$ cat config.mk
export PLATFORM = asap7
export DESIGN_NAME = alu_req_arbiter
export DESIGN_NICKNAME = d
export VERILOG_FILES = /design/src/rtl/alu_req_arbiter_pkg.sv /design/src/rtl/alu_req_arbiter_rr_pick.sv /design/src/rtl/alu_req_arbiter.sv
export SDC_FILE = /design/constraint.sdc
export NUM_CORES = 1
export LEC_CHECK = 0
export ABC_AREA = 0
export BUFFER_PORTS_ARGS = -buffer_cell BUFx2_ASAP7_75t_R
export CAP_MARGIN = 20
export CORE_MARGIN = 0.5
export CORE_UTILIZATION = 54
export CORNER = TC
export DETAILED_ROUTE_END_ITERATION = 12
export GPL_TIMING_DRIVEN = 0
export PLACE_DENSITY_LB_ADDON = 0.15
export SLEW_MARGIN = 40
export SYNTH_ARGS = -nofsm -noshare
export SYNTH_HDL_FRONTEND = slang
export SYNTH_SLANG_ARGS = --single-unit
$ cat constraint.sdc
# times in ps, capacitances in fF
create_clock -name CLK -period 610 [get_ports CLK]
set_input_delay 152.5 -clock CLK [delete_from_list [all_inputs] [get_ports CLK]]
set_output_delay 152.5 -clock CLK [all_outputs]
set_load 0.5 [all_outputs]
$ cat src/rtl/alu_req_arbiter_pkg.sv
// ---------------------------------------------------------------------------
// alu_req_arbiter_pkg
//   Shared definitions for the ALU request arbiter:
//     - arb_state_t     : FSM state encoding (IDLE -> EXEC -> RESP)
//     - MUL_CMD_*       : commands that take the multiply latency when the
//                         request is in arithmetic mode (CMD 9 and CMD 10)
//     - FLAG_*          : bit positions inside RSP_FLAGS
//                         {COUT,OFLOW,G,E,L,ERR} = bits {5,4,3,2,1,0}
//     - is_mul_cmd()    : helper that classifies a command/mode pair
// ---------------------------------------------------------------------------
package alu_req_arbiter_pkg;

  typedef enum logic [1:0] {
    ST_IDLE = 2'd0,
    ST_EXEC = 2'd1,
    ST_RESP = 2'd2
  } arb_state_t;

  localparam int MUL_CMD_A = 9;
  localparam int MUL_CMD_B = 10;

  localparam int FLAG_ERR   = 0;
  localparam int FLAG_L     = 1;
  localparam int FLAG_E     = 2;
  localparam int FLAG_G     = 3;
  localparam int FLAG_OFLOW = 4;
  localparam int FLAG_COUT  = 5;
  localparam int NFLAGS     = 6;

  // Multiply commands are only meaningful in arithmetic mode; in logical
  // mode the same encodings are ordinary single-latency operations.
  function automatic logic is_mul_cmd(input logic mode, input logic [31:0] cmd);
    return mode && ((cmd == 32'(MUL_CMD_A)) || (cmd == 32'(MUL_CMD_B)));
  endfunction

endpackage

$ cat src/rtl/alu_req_arbiter_rr_pick.sv
// ---------------------------------------------------------------------------
// alu_req_arbiter_rr_pick
//   Combinational rotate-priority picker. Searches req starting at ptr+1
//   (wrapping modulo NREQ) and returns the first set bit.
// Ports
//   req        in   NREQ   request vector
//   ptr        in   IDW    index of the most recent winner
//   gnt_onehot out  NREQ   one-hot winner (all zero when req == 0)
//   gnt_idx    out  IDW    binary index of the winner (0 when none)
//   gnt_any    out  1      at least one request present
// ---------------------------------------------------------------------------
module alu_req_arbiter_rr_pick #(
  parameter int NREQ = 4,
  parameter int IDW  = 2
) (
  input  logic [NREQ-1:0] req,
  input  logic [IDW-1:0]  ptr,
  output logic [NREQ-1:0] gnt_onehot,
  output logic [IDW-1:0]  gnt_idx,
  output logic            gnt_any
);

  logic [IDW-1:0] cand;

  always_comb begin
    gnt_onehot = '0;
    gnt_idx    = '0;
    gnt_any    = 1'b0;
    cand       = '0;
    // Offset NREQ wraps back to ptr itself, so the previous winner is
    // considered last and only wins when it is the sole requester.
    for (int off = 1; off <= NREQ; off++) begin
      cand = IDW'((int'(ptr) + off) % NREQ);
      if (!gnt_any && req[cand]) begin
        gnt_any          = 1'b1;
        gnt_idx          = cand;
        gnt_onehot[cand] = 1'b1;
      end
    end
  end

endmodule

$ cat src/rtl/alu_req_arbiter.sv
// ---------------------------------------------------------------------------
// alu_req_arbiter
//   Shares one ALU between NREQ requesters. A round-robin pick latches the
//   winner's operands, drives the ALU with ALU_CE high for LAT cycles
//   (MUL_LAT for arithmetic-mode multiply commands), then captures the ALU
//   outputs into a tagged one-cycle response. All outputs are registered.
//
// Optional feature (compile-time macro ALU_ARB_PRIO0_EN):
//   defined     : requester 0 has strict priority; round-robin among
//                 1..NREQ-1 only when REQ[0]=0; requester-0 grants leave the
//                 round-robin pointer untouched.
//   not defined : pure round-robin across all requesters.
//
// Ports
//   CLK            in   1               clock, rising edge
//   RST            in   1               asynchronous reset, active high
//   REQ            in   NREQ            per-requester request level
//   REQ_OPA/OPB    in   NREQ*WIDTH_OP   packed operands, slice i = requester i
//   REQ_CMD        in   NREQ*WIDTH_CMD  packed commands
//   REQ_MODE       in   NREQ            1 = arithmetic, 0 = logical
//   REQ_CIN        in   NREQ            carry in
//   REQ_INP_VALID  in   NREQ*2          packed operand-valid flags
//   GNT            out  NREQ            one-hot grant, 1-cycle pulse
//   ALU_*          out                  operands/controls to the ALU
//   ALU_RES/flags  in                   results from the ALU
//   RSP_VALID      out  1               response pulse
//   RSP_ID         out  $clog2(NREQ)    owner of the response
//   RSP_RES        out  WIDTH_RES       captured result
//   RSP_FLAGS      out  6               {COUT,OFLOW,G,E,L,ERR}
//   BUSY           out  1               state is not IDLE
// ---------------------------------------------------------------------------
module alu_req_arbiter
  import alu_req_arbiter_pkg::*;
#(
  parameter int NREQ      = 4,
  parameter int WIDTH_OP  = 8,
  parameter int WIDTH_CMD = 4,
  parameter int WIDTH_RES = 16,
  parameter int LAT       = 2,
  parameter int MUL_LAT   = 3,
  localparam int IDW      = $clog2(NREQ)
) (
  input  logic                      CLK,
  input  logic                      RST,
  input  logic [NREQ-1:0]           REQ,
  input  logic [NREQ*WIDTH_OP-1:0]  REQ_OPA,
  input  logic [NREQ*WIDTH_OP-1:0]  REQ_OPB,
  input  logic [NREQ*WIDTH_CMD-1:0] REQ_CMD,
  input  logic [NREQ-1:0]           REQ_MODE,
  input  logic [NREQ-1:0]           REQ_CIN,
  input  logic [NREQ*2-1:0]         REQ_INP_VALID,
  output logic [NREQ-1:0]           GNT,
  output logic [WIDTH_OP-1:0]       ALU_OPA,
  output logic [WIDTH_OP-1:0]       ALU_OPB,
  output logic [WIDTH_CMD-1:0]      ALU_CMD,
  output logic                      ALU_MODE,
  output logic                      ALU_CIN,
  output logic                      ALU_CE,
  output logic [1:0]                ALU_INP_VALID,
  input  logic [WIDTH_RES-1:0]      ALU_RES,
  input  logic                      ALU_COUT,
  input  logic                      ALU_OFLOW,
  input  logic                      ALU_G,
  input  logic                      ALU_E,
  input  logic                      ALU_L,
  input  logic                      ALU_ERR,
  output logic                      RSP_VALID,
  output logic [IDW-1:0]            RSP_ID,
  output logic [WIDTH_RES-1:0]      RSP_RES,
  output logic [NFLAGS-1:0]         RSP_FLAGS,
  output logic                      BUSY
);

  localparam int MAX_LAT = (LAT > MUL_LAT) ? LAT : MUL_LAT;
  localparam int CNT_W   = $clog2(MAX_LAT + 1);

  // -------------------------------------------------------------------------
  // Unpack the per-requester slices so the winner can be selected by index.
  // -------------------------------------------------------------------------
  logic [WIDTH_OP-1:0]  opa_arr  [NREQ];
  logic [WIDTH_OP-1:0]  opb_arr  [NREQ];
  logic [WIDTH_CMD-1:0] cmd_arr  [NREQ];
  logic [1:0]           ival_arr [NREQ];

  genvar gi;
  generate
    for (gi = 0; gi < NREQ; gi++) begin : g_unpack
      assign opa_arr[gi]  = REQ_OPA[gi*WIDTH_OP +: WIDTH_OP];
      assign opb_arr[gi]  = REQ_OPB[gi*WIDTH_OP +: WIDTH_OP];
      assign cmd_arr[gi]  = REQ_CMD[gi*WIDTH_CMD +: WIDTH_CMD];
      assign ival_arr[gi] = REQ_INP_VALID[gi*2 +: 2];
    end
  endgenerate

  // -------------------------------------------------------------------------
  // Registered state
  // -------------------------------------------------------------------------
  arb_state_t           state_reg,     state_next;
  logic [IDW-1:0]       ptr_reg,       ptr_next;
  logic [IDW-1:0]       owner_reg,     owner_next;
  logic [CNT_W-1:0]     cnt_reg,       cnt_next;
  logic [NREQ-1:0]      gnt_reg,       gnt_next;
  logic [WIDTH_OP-1:0]  alu_opa_reg,   alu_opa_next;
  logic [WIDTH_OP-1:0]  alu_opb_reg,   alu_opb_next;
  logic [WIDTH_CMD-1:0] alu_cmd_reg,   alu_cmd_next;
  logic                 alu_mode_reg,  alu_mode_next;
  logic                 alu_cin_reg,   alu_cin_next;
  logic                 alu_ce_reg,    alu_ce_next;
  logic [1:0]           alu_ival_reg,  alu_ival_next;
  logic                 rsp_valid_reg, rsp_valid_next;
  logic [IDW-1:0]       rsp_id_reg,    rsp_id_next;
  logic [WIDTH_RES-1:0] rsp_res_reg,   rsp_res_next;
  logic [NFLAGS-1:0]    rsp_flags_reg, rsp_flags_next;
  logic                 busy_reg,      busy_next;

  // -------------------------------------------------------------------------
  // Winner selection
  // -------------------------------------------------------------------------
  logic [NREQ-1:0] rr_req;
  logic [NREQ-1:0] rr_onehot;
  logic [IDW-1:0]  rr_idx;
  logic            rr_any;

  logic [NREQ-1:0] win_onehot;
  logic [IDW-1:0]  win_idx;
  logic            win_any;
  logic            ptr_update;

  alu_req_arbiter_rr_pick #(
    .NREQ (NREQ),
    .IDW  (IDW)
  ) u_rr_pick (
    .req        (rr_req),
    .ptr        (ptr_reg),
    .gnt_onehot (rr_onehot),
    .gnt_idx    (rr_idx),
    .gnt_any    (rr_any)
  );

`ifdef ALU_ARB_PRIO0_EN
  // Requester 0 bypasses the rotation entirely and never moves the pointer,
  // so the remaining requesters keep their round-robin order across its grants.
  assign rr_req     = {REQ[NREQ-1:1], 1'b0};
  assign win_any    = REQ[0] | rr_any;
  assign win_onehot = REQ[0] ? {{(NREQ-1){1'b0}}, 1'b1} : rr_onehot;
  assign win_idx    = REQ[0] ? '0 : rr_idx;
  assign ptr_update = ~REQ[0];
`else
  assign rr_req     = REQ;
  assign win_any    = rr_any;
  assign win_onehot = rr_onehot;
  assign win_idx    = rr_idx;
  assign ptr_update = 1'b1;
`endif

  logic win_is_mul;
  assign win_is_mul = is_mul_cmd(REQ_MODE[win_idx], 32'(cmd_arr[win_idx]));

  // -------------------------------------------------------------------------
  // Next-state / output logic
  // -------------------------------------------------------------------------
  always_comb begin
    state_next     = state_reg;
    ptr_next       = ptr_reg;
    owner_next     = owner_reg;
    cnt_next       = cnt_reg;
    gnt_next       = '0;
    alu_opa_next   = alu_opa_reg;
    alu_opb_next   = alu_opb_reg;
    alu_cmd_next   = alu_cmd_reg;
    alu_mode_next  = alu_mode_reg;
    alu_cin_next   = alu_cin_reg;
    alu_ce_next    = alu_ce_reg;
    alu_ival_next  = alu_ival_reg;
    rsp_valid_next = 1'b0;
    rsp_id_next    = rsp_id_reg;
    rsp_res_next   = rsp_res_reg;
    rsp_flags_next = rsp_flags_reg;

    unique case (state_reg)
      ST_IDLE: begin
        if (win_any) begin
          gnt_next      = win_onehot;
          alu_opa_next  = opa_arr[win_idx];
          alu_opb_next  = opb_arr[win_idx];
          alu_cmd_next  = cmd_arr[win_idx];
          alu_mode_next = REQ_MODE[win_idx];
          alu_cin_next  = REQ_CIN[win_idx];
          alu_ival_next = ival_arr[win_idx];
          alu_ce_next   = 1'b1;
          cnt_next      = win_is_mul ? CNT_W'(MUL_LAT) : CNT_W'(LAT);
          owner_next    = win_idx;
          if (ptr_update) begin
            ptr_next = win_idx;
          end
          state_next    = ST_EXEC;
        end
      end

      ST_EXEC: begin
        cnt_next = cnt_reg - CNT_W'(1);
        // The edge on which cnt reads 1 is the last one with ALU_CE high,
        // so the ALU outputs are sampled while they are still being driven.
        if (cnt_reg == CNT_W'(1)) begin
          rsp_res_next   = ALU_RES;
          rsp_flags_next = {ALU_COUT, ALU_OFLOW, ALU_G, ALU_E, ALU_L, ALU_ERR};
          rsp_id_next    = owner_reg;
          rsp_valid_next = 1'b1;
          alu_ce_next    = 1'b0;
          state_next     = ST_RESP;
        end
      end

      ST_RESP: begin
        state_next = ST_IDLE;
      end

      default: begin
        state_next = ST_IDLE;
      end
    endcase

    busy_next = (state_next != ST_IDLE);
  end

  always_ff @(posedge CLK or posedge RST) begin
    if (RST) begin
      state_reg     <= ST_IDLE;
      ptr_reg       <= IDW'(NREQ - 1);
      owner_reg     <= '0;
      cnt_reg       <= '0;
      gnt_reg       <= '0;
      alu_opa_reg   <= '0;
      alu_opb_reg   <= '0;
      alu_cmd_reg   <= '0;
      alu_mode_reg  <= 1'b0;
      alu_cin_reg   <= 1'b0;
      alu_ce_reg    <= 1'b0;
      alu_ival_reg  <= '0;
      rsp_valid_reg <= 1'b0;
      rsp_id_reg    <= '0;
      rsp_res_reg   <= '0;
      rsp_flags_reg <= '0;
      busy_reg      <= 1'b0;
    end else begin
      state_reg     <= state_next;
      ptr_reg       <= ptr_next;
      owner_reg     <= owner_next;
      cnt_reg       <= cnt_next;
      gnt_reg       <= gnt_next;
      alu_opa_reg   <= alu_opa_next;
      alu_opb_reg   <= alu_opb_next;
      alu_cmd_reg   <= alu_cmd_next;
      alu_mode_reg  <= alu_mode_next;
      alu_cin_reg   <= alu_cin_next;
      alu_ce_reg    <= alu_ce_next;
      alu_ival_reg  <= alu_ival_next;
      rsp_valid_reg <= rsp_valid_next;
      rsp_id_reg    <= rsp_id_next;
      rsp_res_reg   <= rsp_res_next;
      rsp_flags_reg <= rsp_flags_next;
      busy_reg      <= busy_next;
    end
  end

  assign GNT           = gnt_reg;
  assign ALU_OPA       = alu_opa_reg;
  assign ALU_OPB       = alu_opb_reg;
  assign ALU_CMD       = alu_cmd_reg;
  assign ALU_MODE      = alu_mode_reg;
  assign ALU_CIN       = alu_cin_reg;
  assign ALU_CE        = alu_ce_reg;
  assign ALU_INP_VALID = alu_ival_reg;
  assign RSP_VALID     = rsp_valid_reg;
  assign RSP_ID        = rsp_id_reg;
  assign RSP_RES       = rsp_res_reg;
  assign RSP_FLAGS     = rsp_flags_reg;
  assign BUSY          = busy_reg;

endmodule

# Word level (Yosys, flattened, before mapping)
# Cells that the tools add are included.
[op_classes] bitwise=4 shift=0 n_eq_ne=6 magnitude_cmp=10 n_reduce_logical=19 mul=0 addsub=5 n_mux=57 div_mod_pow=0
[ops] op="8-bit binary-select mux with 2-bit select" count=2
[ops] op="4-bit 2-to-1 mux" count=8
[ops] op="8-bit 2-to-1 mux" count=4
[ops] op="1-bit 2-to-1 mux" count=19
[ops] op="2-bit 2-to-1 mux" count=9
[ops] op="2-bit by 3-bit < comparator with 1-bit output, second input constant" count=5
[ops] op="1-bit binary-select mux with 2-bit select" count=6
[ops] op="4-bit OR" count=3
[ops] op="4-bit binary-select mux with 2-bit select" count=1
[ops] op="1-bit demux with 2-bit select" count=4
[ops] op="4-bit equality test, second input constant" count=2
[ops] op="2-bit by 1-bit greater-or-equal comparator with 1-bit output, second input constant" count=4
[ops] op="1-bit logical AND" count=8
[ops] op="2-bit case mux with 2 select lines" count=2
[ops] op="2-bit AND reduction" count=3
[ops] op="2-bit by 1-bit adder with 2-bit output, second input constant" count=2
[ops] op="2-bit adder, second input constant" count=2
[ops] op="2-bit binary-select mux with 2-bit select" count=1
[ops] op="2-bit by 1-bit equality test with 1-bit output, second input constant" count=2
[ops] op="2-bit inequality test, second input constant" count=2
[ops] op="2-bit nonzero test" count=2
[ops] op="3-bit greater-or-equal comparator, second input constant" count=1
[ops] op="1-bit logical NOT" count=3
[ops] op="2-bit inverter with 3-bit output" count=1
[ops] op="5 further kinds" count=5
[word_totals] rom_bits=0 inputBits=124 ram_bits=0 out_inout_bits=55 word_cells=118 memories=0 register_bits=63 latchBits=0

# Logic depth before layout (Yosys ltp)
# Gate-level depths: netlist of run 1.
[logic_depth] ltp_word=23 mapped_depth=10

# Hierarchy
# A second synthesis of run 1 with hierarchy kept.
[hier_totals] cells_unflattened=434 area_unflattened_um2=55.302
[modules_own_cells] module="alu_req_arbiter" instances=1 cells_each=401 area_each_um2=51.905
[modules_own_cells] module="alu_req_arbiter_rr_pick" instances=1 cells_each=33 area_each_um2=3.397

# Worst setup path before layout of run 1
# Ideal clock, no wire load.
[synth_path] path_type="input-to-reg" start="in REQ[3]" end="reg alu_opa_reg[5] (netlist: ALU_OPA[5])" n_path_buf=3 stages=9 t_required_ps=583.1 setup_slack_ps=223.2 setup_time_ps=26.9 arrival_time_ps=359.9 cell_sequence="INVx1 AO32x1 BUFx2 NOR2x2 BUFx6f BUFx3 OA211x2 OR3x1 OAI21x1"
[synth_between] elab_chain_len=16 elab_cells_between_ends=27
[synth_lines] element="start: declaration" line_no="alu_req_arbiter.sv:45" rtl="input logic [NREQ-1:0] REQ,"
[synth_lines] element="1-bit binary-select mux with 2-bit select" line_no="alu_req_arbiter_rr_pick.sv:34" rtl="if (!gnt_any && req[cand]) begin"
[synth_lines] element="1-bit 2-to-1 mux (not written as such)" line_no="alu_req_arbiter_rr_pick.sv:34"
[synth_lines] element="1-bit 2-to-1 mux" line_no="alu_req_arbiter_rr_pick.sv:34"
[synth_lines] element="1-bit logical NOT" line_no="alu_req_arbiter_rr_pick.sv:34"
[synth_lines] element="1-bit logical AND" line_no="alu_req_arbiter_rr_pick.sv:34"
[synth_lines] element="1-bit 2-to-1 mux" line_no="alu_req_arbiter_rr_pick.sv:34"
[synth_lines] element="1-bit logical NOT" line_no="alu_req_arbiter_rr_pick.sv:34"
[synth_lines] element="1-bit logical AND" line_no="alu_req_arbiter_rr_pick.sv:34"
[synth_lines] element="1-bit 2-to-1 mux" line_no="alu_req_arbiter_rr_pick.sv:34"
[synth_lines] element="1-bit logical NOT" line_no="alu_req_arbiter_rr_pick.sv:34"
[synth_lines] element="1-bit logical AND" line_no="alu_req_arbiter_rr_pick.sv:34"
[synth_lines] element="2-bit 2-to-1 mux" line_no="alu_req_arbiter_rr_pick.sv:34"
[synth_lines] element="2-bit inverter with 3-bit output (not written as such)" line_no="alu_req_arbiter.sv:184" rtl="alu_opa_next = opa_arr[win_idx];"
[synth_lines] element="8-bit binary-select mux with 2-bit select" line_no="alu_req_arbiter.sv:184"
[synth_lines] element="8-bit 2-to-1 mux (not written as such) (2 in series)" line_no="alu_req_arbiter.sv:184"
[synth_lines] element="end signal: assignment" line_no="alu_req_arbiter.sv:251" rtl="alu_opa_reg <= alu_opa_next;"
[synth_lines] element="end: declaration" line_no="alu_req_arbiter.sv:103" rtl="logic [WIDTH_OP-1:0] alu_opa_reg, alu_opa_next;"
# Parallel ways exist; a longest one is shown, timed or not. The select of a mux whose other input is x is not followed.
# A chain may end at the register's enable or synchronous reset.

# Final worst setup path of run 1
[layout_path] start="in REQ[1]" end="reg alu_opb_reg[5] (netlist: ALU_OPB[5])"
[layout_between] elab_chain_len=16 elab_cells_between_ends=27
[layout_lines] element="1-bit binary-select mux with 2-bit select" line_no="alu_req_arbiter_rr_pick.sv:34"
[layout_lines] element="1-bit 2-to-1 mux (not written as such)" line_no="alu_req_arbiter_rr_pick.sv:34"
[layout_lines] element="1-bit 2-to-1 mux" line_no="alu_req_arbiter_rr_pick.sv:34"
[layout_lines] element="1-bit logical NOT" line_no="alu_req_arbiter_rr_pick.sv:34"
[layout_lines] element="1-bit logical AND" line_no="alu_req_arbiter_rr_pick.sv:34"
[layout_lines] element="1-bit 2-to-1 mux" line_no="alu_req_arbiter_rr_pick.sv:34"
[layout_lines] element="1-bit logical NOT" line_no="alu_req_arbiter_rr_pick.sv:34"
[layout_lines] element="1-bit logical AND" line_no="alu_req_arbiter_rr_pick.sv:34"
[layout_lines] element="1-bit 2-to-1 mux" line_no="alu_req_arbiter_rr_pick.sv:34"
[layout_lines] element="1-bit logical NOT" line_no="alu_req_arbiter_rr_pick.sv:34"
[layout_lines] element="1-bit logical AND" line_no="alu_req_arbiter_rr_pick.sv:34"
[layout_lines] element="2-bit 2-to-1 mux" line_no="alu_req_arbiter_rr_pick.sv:34"
[layout_lines] element="2-bit inverter with 3-bit output (not written as such)" line_no="alu_req_arbiter.sv:185" rtl="alu_opb_next = opb_arr[win_idx];"
[layout_lines] element="8-bit binary-select mux with 2-bit select" line_no="alu_req_arbiter.sv:185"
[layout_lines] element="8-bit 2-to-1 mux (not written as such) (2 in series)" line_no="alu_req_arbiter.sv:185"
[layout_lines] element="end signal: assignment" line_no="alu_req_arbiter.sv:252" rtl="alu_opb_reg <= alu_opb_next;"
[layout_lines] element="end: declaration" line_no="alu_req_arbiter.sv:104" rtl="logic [WIDTH_OP-1:0] alu_opb_reg, alu_opb_next;"
# Parallel ways exist; a longest one is shown, timed or not. The select of a mux whose other input is x is not followed.

==> results.yml, run 1 <==
global_routing:
  grt_max_degree: 28
  grt-ovfl-total: 0
  grt_pass1_wl_um: 2030
  track_usage: 0.128
  grt_pass1_vias: 4652
floorplan:
  core_sq_um: 96.6
  start_util: 0.558
  die_area_sq_um: 121
  fp.dieH_um: 11.0
  ios: 179
  std_cell_rows: 36
  fp.dieW_um: 11.0
cts:
  cts_buffers: 9
  cts_root_buffer: "BUFx2"
  ctsHoldBuffers: 0
  clockBufferDepth: 2
  clk_latency_ps: 61
  path_clk_slew_ps: 30
  cts_resized: 0
  clock-sinks: 62
  post-cts-setup-buffer-count: 0
  h-tree-depth: 3
  cts_tree: "built"
critical_path:
  crit_type: "input pin to flop"
  rrSetupSlack_ps: 242
  cp.required_ps: 650
  cp-start-kind: "input pin"
  crit_path_max_fanout: 10
  critPathArrivalTime_ps: 417
  cp-end-kind: "flop"
synthesis:
  async_reset_ff_frac: 1.00
  synth-seq-cells: 62
  synth.most_common_cell: "INVx1"
  synth_top_area_share: 0.437
  synth_flop_cell: "DFFASRHQNx1"
  synthTopCellsByArea: "DFFASRHQNx1, AO21x1, INVx1"
  synth_common_cells: "INVx1, DFFASRHQNx1, AO21x1, OA21x2, AND2x2"
  synth_area_sq_um: 53.8
  synth_top_cell_by_area: "DFFASRHQNx1"
  yosysUniqueCellTypes: 27
  syn_area_per_cell_sq_um: 0.131
  seq_area_frac_synth: 0.437
  yosysWarnings: 1
  netlist_instances: 412
route:
  final_antenna_net_count: 0
  drt-m2-wl_um: 398
  drt_pass1_iterations: 4
  drc: 0
  finalWirelength_um: 1230
  vias: 4607
  vias_per_cell: 6.23
  wl_m3_um: 608
  m4_length_um: 152
  post_drt_wl_per_cell_um: 1.66
  first_iter_violations: 116
power_and_ir_drop:
  peakVddDrop_mv: 3.49
  powerDensity_mw_per_mm2: 10000
  cellLeakagePower_nw: 52.7
placed_design:
  gp_congestion: 0.559
  pre_cts_slack_ps: 170
  dp_hpwl_um: 987
  place_area_sq_um: 72.2
  io_buffers: 178
layout:
  area_growth_pct: 37.0
  drive_above_1_share: 0.496
  nNetsFinal: 788
  largest_register_ffs: 16
  stdcell_area_sq_um: 73.8
  diodes: 0
hold_path:
  min_path_type: "flop to flop"
sta:
  finalHoldViolCount: 0
  final.period_utilization: 0.617
  slew_violations: 0
  period_needed_ps: 376
  maxSlewHeadroom: 0.684
  max_freq_ghz: 2.66
  fin_setup_tns_ps: 0
  setup_viol: 0
  rsz0062_at_grt: "false"
  tightest_slew_ps: 101
  setup_slack_ps: 234
  finalClockSkew_ps: 4.96
run_status:
  status: "completed"
run:
  cap_violations: 0
metrics by stage:
step | cells | hold slack [ps] | power, mW | util
2_1_floorplan | 473 | 54.8 | 0.550 | -
3_3_place_gp | 723 | 56.1 | 0.652 | 0.741
3_5_place_dp | 725 | 56.8 | 0.660 | 0.748
4_1_cts | 740 | 54.9 | 0.741 | 0.764
5_1_grt | 740 | 55.7 | 0.769 | 0.764
6_report | 740 | 54.8 | 0.740 | 0.764
cells by family (layout without fill, tap and decap cells):
logic type / Yosys count / after routing / synth area share
buffers and inverters: 104 / 299 / 0.105
XOR/XNOR: 1 / 1 / 0.00325
AO/OA/AOI/OAI: 129 / 129 / 0.263
AND/OR/NAND/NOR: 115 / 115 / 0.191
flip-flops: 62 / 62 / 0.437
other: 1 / 62 / 0.000812
worst max-delay path: stages:
cell and delay, ps:
BUFx2 24, NAND2x1 17, OA211x2 43, OAI21x1 45, BUFx6f 38, NAND2x1 12
OA211x2 36, OR3x1 33, OAI21x1 10
final timing paths:
path | from | end | cells past startpoint
max | REQ[1] | ALU_OPB[5] | 9
min | ALU_OPB[2] | ALU_OPB[2] | 1
max reg2reg | ptr_reg[1] | ALU_OPB[5] | 8
min reg2reg | ALU_OPB[2] | ALU_OPB[2] | 1
max in group asynchronous | RST | ALU_CMD[1] | 4
min in group asynchronous | RST | ALU_OPA[0] | 2
where the power goes:
part | internal, mW | switching, mW
logic | 0.224 | 0.202
clock network | 0.0406 | 0.0419
registers | 0.204 | 0.0269
cell type report:
| cell class | instances | area (sq um) |
|---|---|---|
| multi-input cells | 245 | 24.6 |
| flip-flops and latches | 62 | 23.5 |
| fillers | 527 | 22.8 |
| repair buffers | 180 | 13.6 |
| inverters | 78 | 3.44 |
| tie cells | 62 | 2.71 |
| plain buffers | 26 | 2.26 |
| well taps | 72 | 2.10 |
| clock buffers | 13 | 1.41 |
| clock inverters | 2 | 0.146 |
layout by cell type (no fill, tap or decap), types with 3 or more instances in the layout:
cell type,n
BUFx2,204
INVx1,77
DFFASRHQNx1,62
TIEHIx1,62
AO21x1,39
OA21x2,33
AND2x2,30
OR2x2,28
NAND2x1,22
OA211x2,15
AND3x1,15
AO221x1,14
OAI21x1,10
AOI21x1,9
OR3x1,7
NOR2x1,5
BUFx3,5
AOI211x1,4
BUFx6f,4
AND4x1,4
AO22x1,3
INVx3,3
layer usage:
metal | track usage | part of all wire
M2 | 0.260 | 0.32
M3 | 0.266 | 0.50
M4 | 0.0556 | 0.12
M5 | 0.0500 | 0.056
M6 | 0 | 0
M7 | 0 | 0
Note: power is estimated with default switching activity, not from simulation.
==> run 2: changes to the inputs <==
--- a/config.mk
+++ b/config.mk
@@ -5,11 +5,11 @@
 export SDC_FILE = /design/constraint.sdc
 export NUM_CORES = 1
 export LEC_CHECK = 0
-export ABC_AREA = 0
+export ABC_AREA = 1
 export BUFFER_PORTS_ARGS = -buffer_cell BUFx2_ASAP7_75t_R
 export CAP_MARGIN = 20
 export CORE_MARGIN = 0.5
-export CORE_UTILIZATION = 54
+export CORE_UTILIZATION = 52
 export CORNER = TC
 export DETAILED_ROUTE_END_ITERATION = 12
 export GPL_TIMING_DRIVEN = 0
==> constraint.sdc (replaced) <==
# times in ps, capacitances in fF
create_clock -name CLK -period 386 [get_ports CLK]
set_input_delay 96.5 -clock CLK [delete_from_list [all_inputs] [get_ports CLK]]
set_output_delay 96.5 -clock CLK [all_outputs]
set_load 0.5 [all_outputs]
==> results.yml, run 2 <==
route:
  post_drt_wl_per_cell_um: 1.65
  final_antenna_net_count: 0
  vias_per_cell: 6.17
  drt_pass1_iterations: 3
  finalWirelength_um: 1400
  vias: 5221
  drc: 0
  first_iter_violations: 59
placed_design:
  io_buffers: 178
  gp_congestion: 0.530
  dp_hpwl_um: 1110
  place_area_sq_um: 81.5
global_routing:
  busiest_layer: "M3"
  grt_pass1_wl_um: 2290
  grt_max_degree: 29
  use_m2: 0.259
  gr-usage-m4: 0.0533
  track_usage: 0.125
  grt_pass1_vias: 5276
  grt-ovfl-total: 0
  grt_util_m3: 0.266
synthesis:
  synth-seq-cells: 62
  synth_flop_cell: "DFFASRHQNx1"
  async_reset_ff_frac: 1.00
  synth_area_sq_um: 62.4
  synth_common_cells: "INVx1, AO21x1, DFFASRHQNx1, NOR2x1, NAND2x1"
  yosysUniqueCellTypes: 34
  synth_top_cell_by_area: "DFFASRHQNx1"
  yosysWarnings: 1
  syn_area_per_cell_sq_um: 0.130
  synthTopCellsByArea: "DFFASRHQNx1, AO21x1, NOR2x1"
  netlist_instances: 480
  synth.most_common_cell: "INVx1"
  synth_top_area_share: 0.377
  seq_area_frac_synth: 0.377
sta:
  finalClockSkew_ps: 3.94
  setup_viol: 27
  period_needed_ps: 413
  slew_violations: 0
  setup_slack_ps: -27.4
  tightest_slew_ps: 58.2
  rsz0062_at_grt: "true"
  maxSlewHeadroom: 0.818
  final.period_utilization: 1.07
  finalHoldViolCount: 0
  max_freq_ghz: 2.42
layout:
  fill_cells: 615
  nNetsFinal: 885
  stdcell_area_sq_um: 86.7
  drive_above_1_share: 0.399
  diodes: 0
  final_cell_mix: "BUFx2, INVx1, AO21x1"
  area_growth_pct: 38.8
  largest_register_ffs: 16
  layout_commonest_cell: "BUFx2"
cts:
  path_clk_slew_ps: 24
  cts_tree: "built"
  h-tree-depth: 3
  clock-sinks: 62
  clk_latency_ps: 63
  cts_root_buffer: "BUFx4"
  cts_buffers: 9
  clockBufferDepth: 2
critical_path:
  worst_path_most_repeated_cell: "NAND2x2"
  slowest_stage: "DFFASRHQNx1"
  crit_type: "flop to flop"
  path_cells: "BUFx12 -> NAND2x2 -> INVx1 -> OAI21x1 -> NAND2x2 -> INVx2 -> AND3x1 -> NAND2x1 -> NAND2x2 -> BUFx12f -> INVx8 -> AOI21x1 -> NOR2x1 -> XNOR2x1 -> OAI21x1"
  cp-end-kind: "flop"
  cp-start-kind: "flop"
  r2r_cells: 15
  critPathArrivalTime_ps: 458
  crit_path_max_fanout: 7
  cp.required_ps: 431
  slowest_delay_ps: 82
floorplan:
  start_util: 0.530
  core_sq_um: 118
  fp.dieW_um: 12.0
  die_area_sq_um: 143
  std_cell_rows: 40
  ios: 179
  fp.dieH_um: 12.0
run_status:
  violations: "setup timing"
  status: "finished with violations"
run:
  cap_violations: 0
hold_path:
  min_path_type: "input pin to async pin"
==> run 2: cell count changes after synthesis, moves of 5 or more <==
| cell | delta |
|---|---|
| AND2x2 | -26 |
| AO21x1 | +25 |
| AO221x1 | -14 |
| AOI22x1 | +16 |
| BUFx2 | -5 |
| NAND2x1 | +19 |
| NAND2x2 | +8 |
| NAND3x1 | +10 |
| NOR2x1 | +46 |
| OA211x2 | -14 |
| OA21x2 | -12 |
| OAI21x1 | +26 |
| OR2x2 | -28 |
==> run 2: through the flow <==
| step | hold WS (ps) | setup TNS [ps] | util | worst slack (ps) | cells |
|---|---|---|---|---|---|
| after floorplan | 54.8 | -48.9 | - | -7.05 | 541 |
| after global placement | 57.2 | -1269 | 0.686 | -53.0 | 799 |
| after detailed placement | 57.6 | -1383 | 0.692 | -56.7 | 801 |
| after CTS | 33.7 | -389 | 0.733 | -22.7 | 845 |
| after global routing | 31.9 | -909 | 0.736 | -42.3 | 846 |
| final | 34.2 | -559 | 0.736 | -27.4 | 846 |
==> run 2: critical path, delay by kind of cell, from the launching register on <==
kind	cells	cell delay (ps)
DFF	1	82
and+or+nand+nor	6	128
buffers and inverters	5	105
AOI/OAI and AO/OA	3	47
xor gates and xnor gates	1	27
==> run 2: final timing paths <==
kind,end,startpoint,slack [ps]
max,cnt_reg[0],ptr_reg[0],-27
min,ALU_OPB[1],RST,34
max reg2reg,cnt_reg[0],ptr_reg[0],-27
min reg2reg,ALU_OPB[7],ALU_OPB[7],57
max in group asynchronous,ptr_reg[0],RST,280
min in group CLK,RSP_RES[3],ALU_RES[3],50
==> run 2: kinds of logic (layout without fill, tap and decap cells) <==
group	after synthesis	count (layout)	share of synthesized area
other	1	62	0.000701
XOR/XNOR	3	3	0.00794
AND/OR/NAND/NOR	153	153	0.249
flip-flops	62	62	0.377
AO/OA/AOI/OAI	154	154	0.261
buffers and inverters	107	332	0.105
==> run 2: layout make-up <==
| cell class | count | area (sq um) | area share |
|---|---|---|---|
| Tie cell | 62 | 2.71 | 0.0313 |
| Timing Repair Buffer | 209 | 16.6 | 0.191 |
| Clock inverter | 7 | 0.904 | 0.0104 |
| Tap cell | 80 | 2.33 | 0.0269 |
| Sequential cell | 62 | 23.5 | 0.271 |
| Buffer | 25 | 3.34 | 0.0385 |
| Multi-Input combinational cell | 310 | 32.5 | 0.375 |
| Clock buffer | 9 | 0.919 | 0.0106 |
| Inverter | 82 | 3.89 | 0.0449 |
==> run 2: repair_timing <==
action	CTS	global route
setup buffers	24	1
hold buffers	0	0
setup endpoints to repair	29	29
pin swaps	25	12
cloned	4	0
gates resized for setup	14	4
==> run 2: metal layers <==
metal / share of wire / wire, um
M2: 0.32 / 443
M3: 0.51 / 713
M4: 0.12 / 168
M5: 0.050 / 70
M6: 0 / 0
M7: 0 / 0
Power of run 2 is not shown: default switching activity piles up to over one toggle a cycle in this logic, so the estimate is an artifact.
==> run 3: changes to the inputs <==
--- a/config.mk
+++ b/config.mk
@@ -9,7 +9,7 @@
 export BUFFER_PORTS_ARGS = -buffer_cell BUFx2_ASAP7_75t_R
 export CAP_MARGIN = 20
 export CORE_MARGIN = 0.5
-export CORE_UTILIZATION = 52
+export CORE_UTILIZATION = 56
 export CORNER = TC
 export DETAILED_ROUTE_END_ITERATION = 12
 export GPL_TIMING_DRIVEN = 0
==> constraint.sdc (replaced) <==
# times in ps, capacitances in fF
create_clock -name CLK -period 520 [get_ports CLK]
set_input_delay 130 -clock CLK [delete_from_list [all_inputs] [get_ports CLK]]
set_output_delay 130 -clock CLK [all_outputs]
set_load 0.5 [all_outputs]
==> results.yml, run 3 (same netlist as run 2, synthesis figures left out) <==
critical_path:
  cp-start-kind: "flop"
  rr_endpoint: "ALU_OPA[7]"
  r2r_cells: 13
  reg2reg_from: "ptr_reg[0]"
  crit_path_max_fanout: 10
  cp-end-kind: "flop"
  worstSetupStartpoint: "ptr_reg[0]"
  cp.required_ps: 565
  crit_type: "flop to flop"
  rrSetupSlack_ps: 79
  endpoint: "ALU_OPA[7]"
  critPathArrivalTime_ps: 485
cts:
  clock-sinks: 62
  ctsHoldBuffers: 0
  path_clk_slew_ps: 36
  clockBufferDepth: 2
  cts_resized: 0
  cts_root_buffer: "BUFx2"
  cts_tree: "built"
  post-cts-setup-buffer-count: 0
  h-tree-depth: 3
  cts_buffers: 9
  clk_latency_ps: 64
sta:
  setup_viol: 0
  slew_violations: 0
  final.period_utilization: 0.848
  finalClockSkew_ps: 6.31
  fin_setup_tns_ps: 0
  rsz0062_at_grt: "false"
  max_freq_ghz: 2.27
  maxSlewHeadroom: 0.712
  period_needed_ps: 441
  finalHoldViolCount: 0
  tightest_slew_ps: 92.0
run:
  cap_violations: 0
floorplan:
  start_util: 0.581
  std_cell_rows: 38
  fp.dieH_um: 11.6
  ios: 179
  fp.dieW_um: 11.6
  core_sq_um: 107
  die_area_sq_um: 134
route:
  vias: 5075
  m4_length_um: 161
  drt_pass1_iterations: 4
  first_iter_violations: 93
  finalWirelength_um: 1320
  wl_m3_um: 650
  vias_per_cell: 6.24
  final_antenna_net_count: 0
  post_drt_wl_per_cell_um: 1.62
  drt-m2-wl_um: 432
  drc: 0
global_routing:
  grt-ovfl-total: 0
  track_usage: 0.124
  grt_pass1_vias: 5161
  grt_max_degree: 26
  grt_pass1_wl_um: 2190
hold_path:
  min_path_type: "flop to flop"
  min_from: "ALU_OPB[7]"
layout:
  nNetsFinal: 856
  layout_commonest_cell: "BUFx2"
  diodes: 0
  area_growth_pct: 31.9
  largest_register_ffs: 16
  drive_above_1_share: 0.372
  final_cell_mix: "BUFx2, INVx1, AO21x1"
  fill_cells: 562
run_status:
  status: "completed"
placed_design:
  io_buffers: 178
  gp_congestion: 0.558
  dp_hpwl_um: 1090
-- run 3: cell count changes in the layout (fill, tap and decap cells not counted), sizes merged --
cell,change
BUF,-28
CKINVDC,-1
-- run 3: metrics by stage --
| step | setup slack (ps) | hold WS (ps) | cell area (sq um) | cells | utilization |
|---|---|---|---|---|---|
| 5_1_grt | 67.4 | 57.2 | 82.3 | 813 | 0.766 |
| 2_1_floorplan | 90.5 | 54.8 | 65.1 | 541 | - |
| 3_3_place_gp | 44.7 | 57.0 | 80.3 | 795 | 0.747 |
| 3_5_place_dp | 37.8 | 57.1 | 80.9 | 797 | 0.753 |
| 4_1_cts | 83.4 | 55.6 | 82.3 | 813 | 0.766 |
| 6_report | 79.2 | 55.4 | 82.3 | 813 | 0.766 |
-- run 3: final cells by class --
| cell class | instances | area, sq um | share of cell area |
|---|---|---|---|
| clock inverter | 6 | 0.539 | 0.00655 |
| multi-input combinational | 310 | 32.3 | 0.392 |
| buffer | 25 | 2.77 | 0.0336 |
| tap | 76 | 2.22 | 0.0269 |
| tie | 62 | 2.71 | 0.0329 |
| inverter | 82 | 3.83 | 0.0466 |
| timing repair buffer | 180 | 13.6 | 0.165 |
| sequential | 62 | 23.5 | 0.285 |
| clock buffer | 10 | 0.860 | 0.0104 |
-- run 3: critical path, cell delays in order (launching register included) --
cell	delay (ps)
DFFASRHQNx1	83
BUFx3	42
INVx3	26
NAND2x1	12
AO21x1	28
NAND2x1	25
OR4x1	30
AND2x4	33
INVx2	21
NOR2x2	25
BUFx3	33
OA21x2	27
OAI21x1	13
NAND2x1	15
-- run 3: worst min-delay path by stage --
| stage | end | slack (ps) | cells past startpoint |
|---|---|---|---|
| 2_1_floorplan | ALU_CIN | 55 | 1 |
| 3_3_place_gp | ALU_CE | 57 | 1 |
| 3_5_place_dp | ALU_OPB[7] | 57 | 1 |
| 4_1_cts | ALU_OPB[7] | 56 | 1 |
| 5_1_grt | ALU_OPB[7] | 57 | 1 |
| 6_report | ALU_OPB[7] | 55 | 1 |
-- run 3: per-layer routing --
layer  track usage  vias up
M4          0.0473       98
M3           0.253      401
M2           0.261     2577
M6               0        2
M7               0        -
M5          0.0477        2
M1               -     1995
Power of run 3 is left out for the same reason.
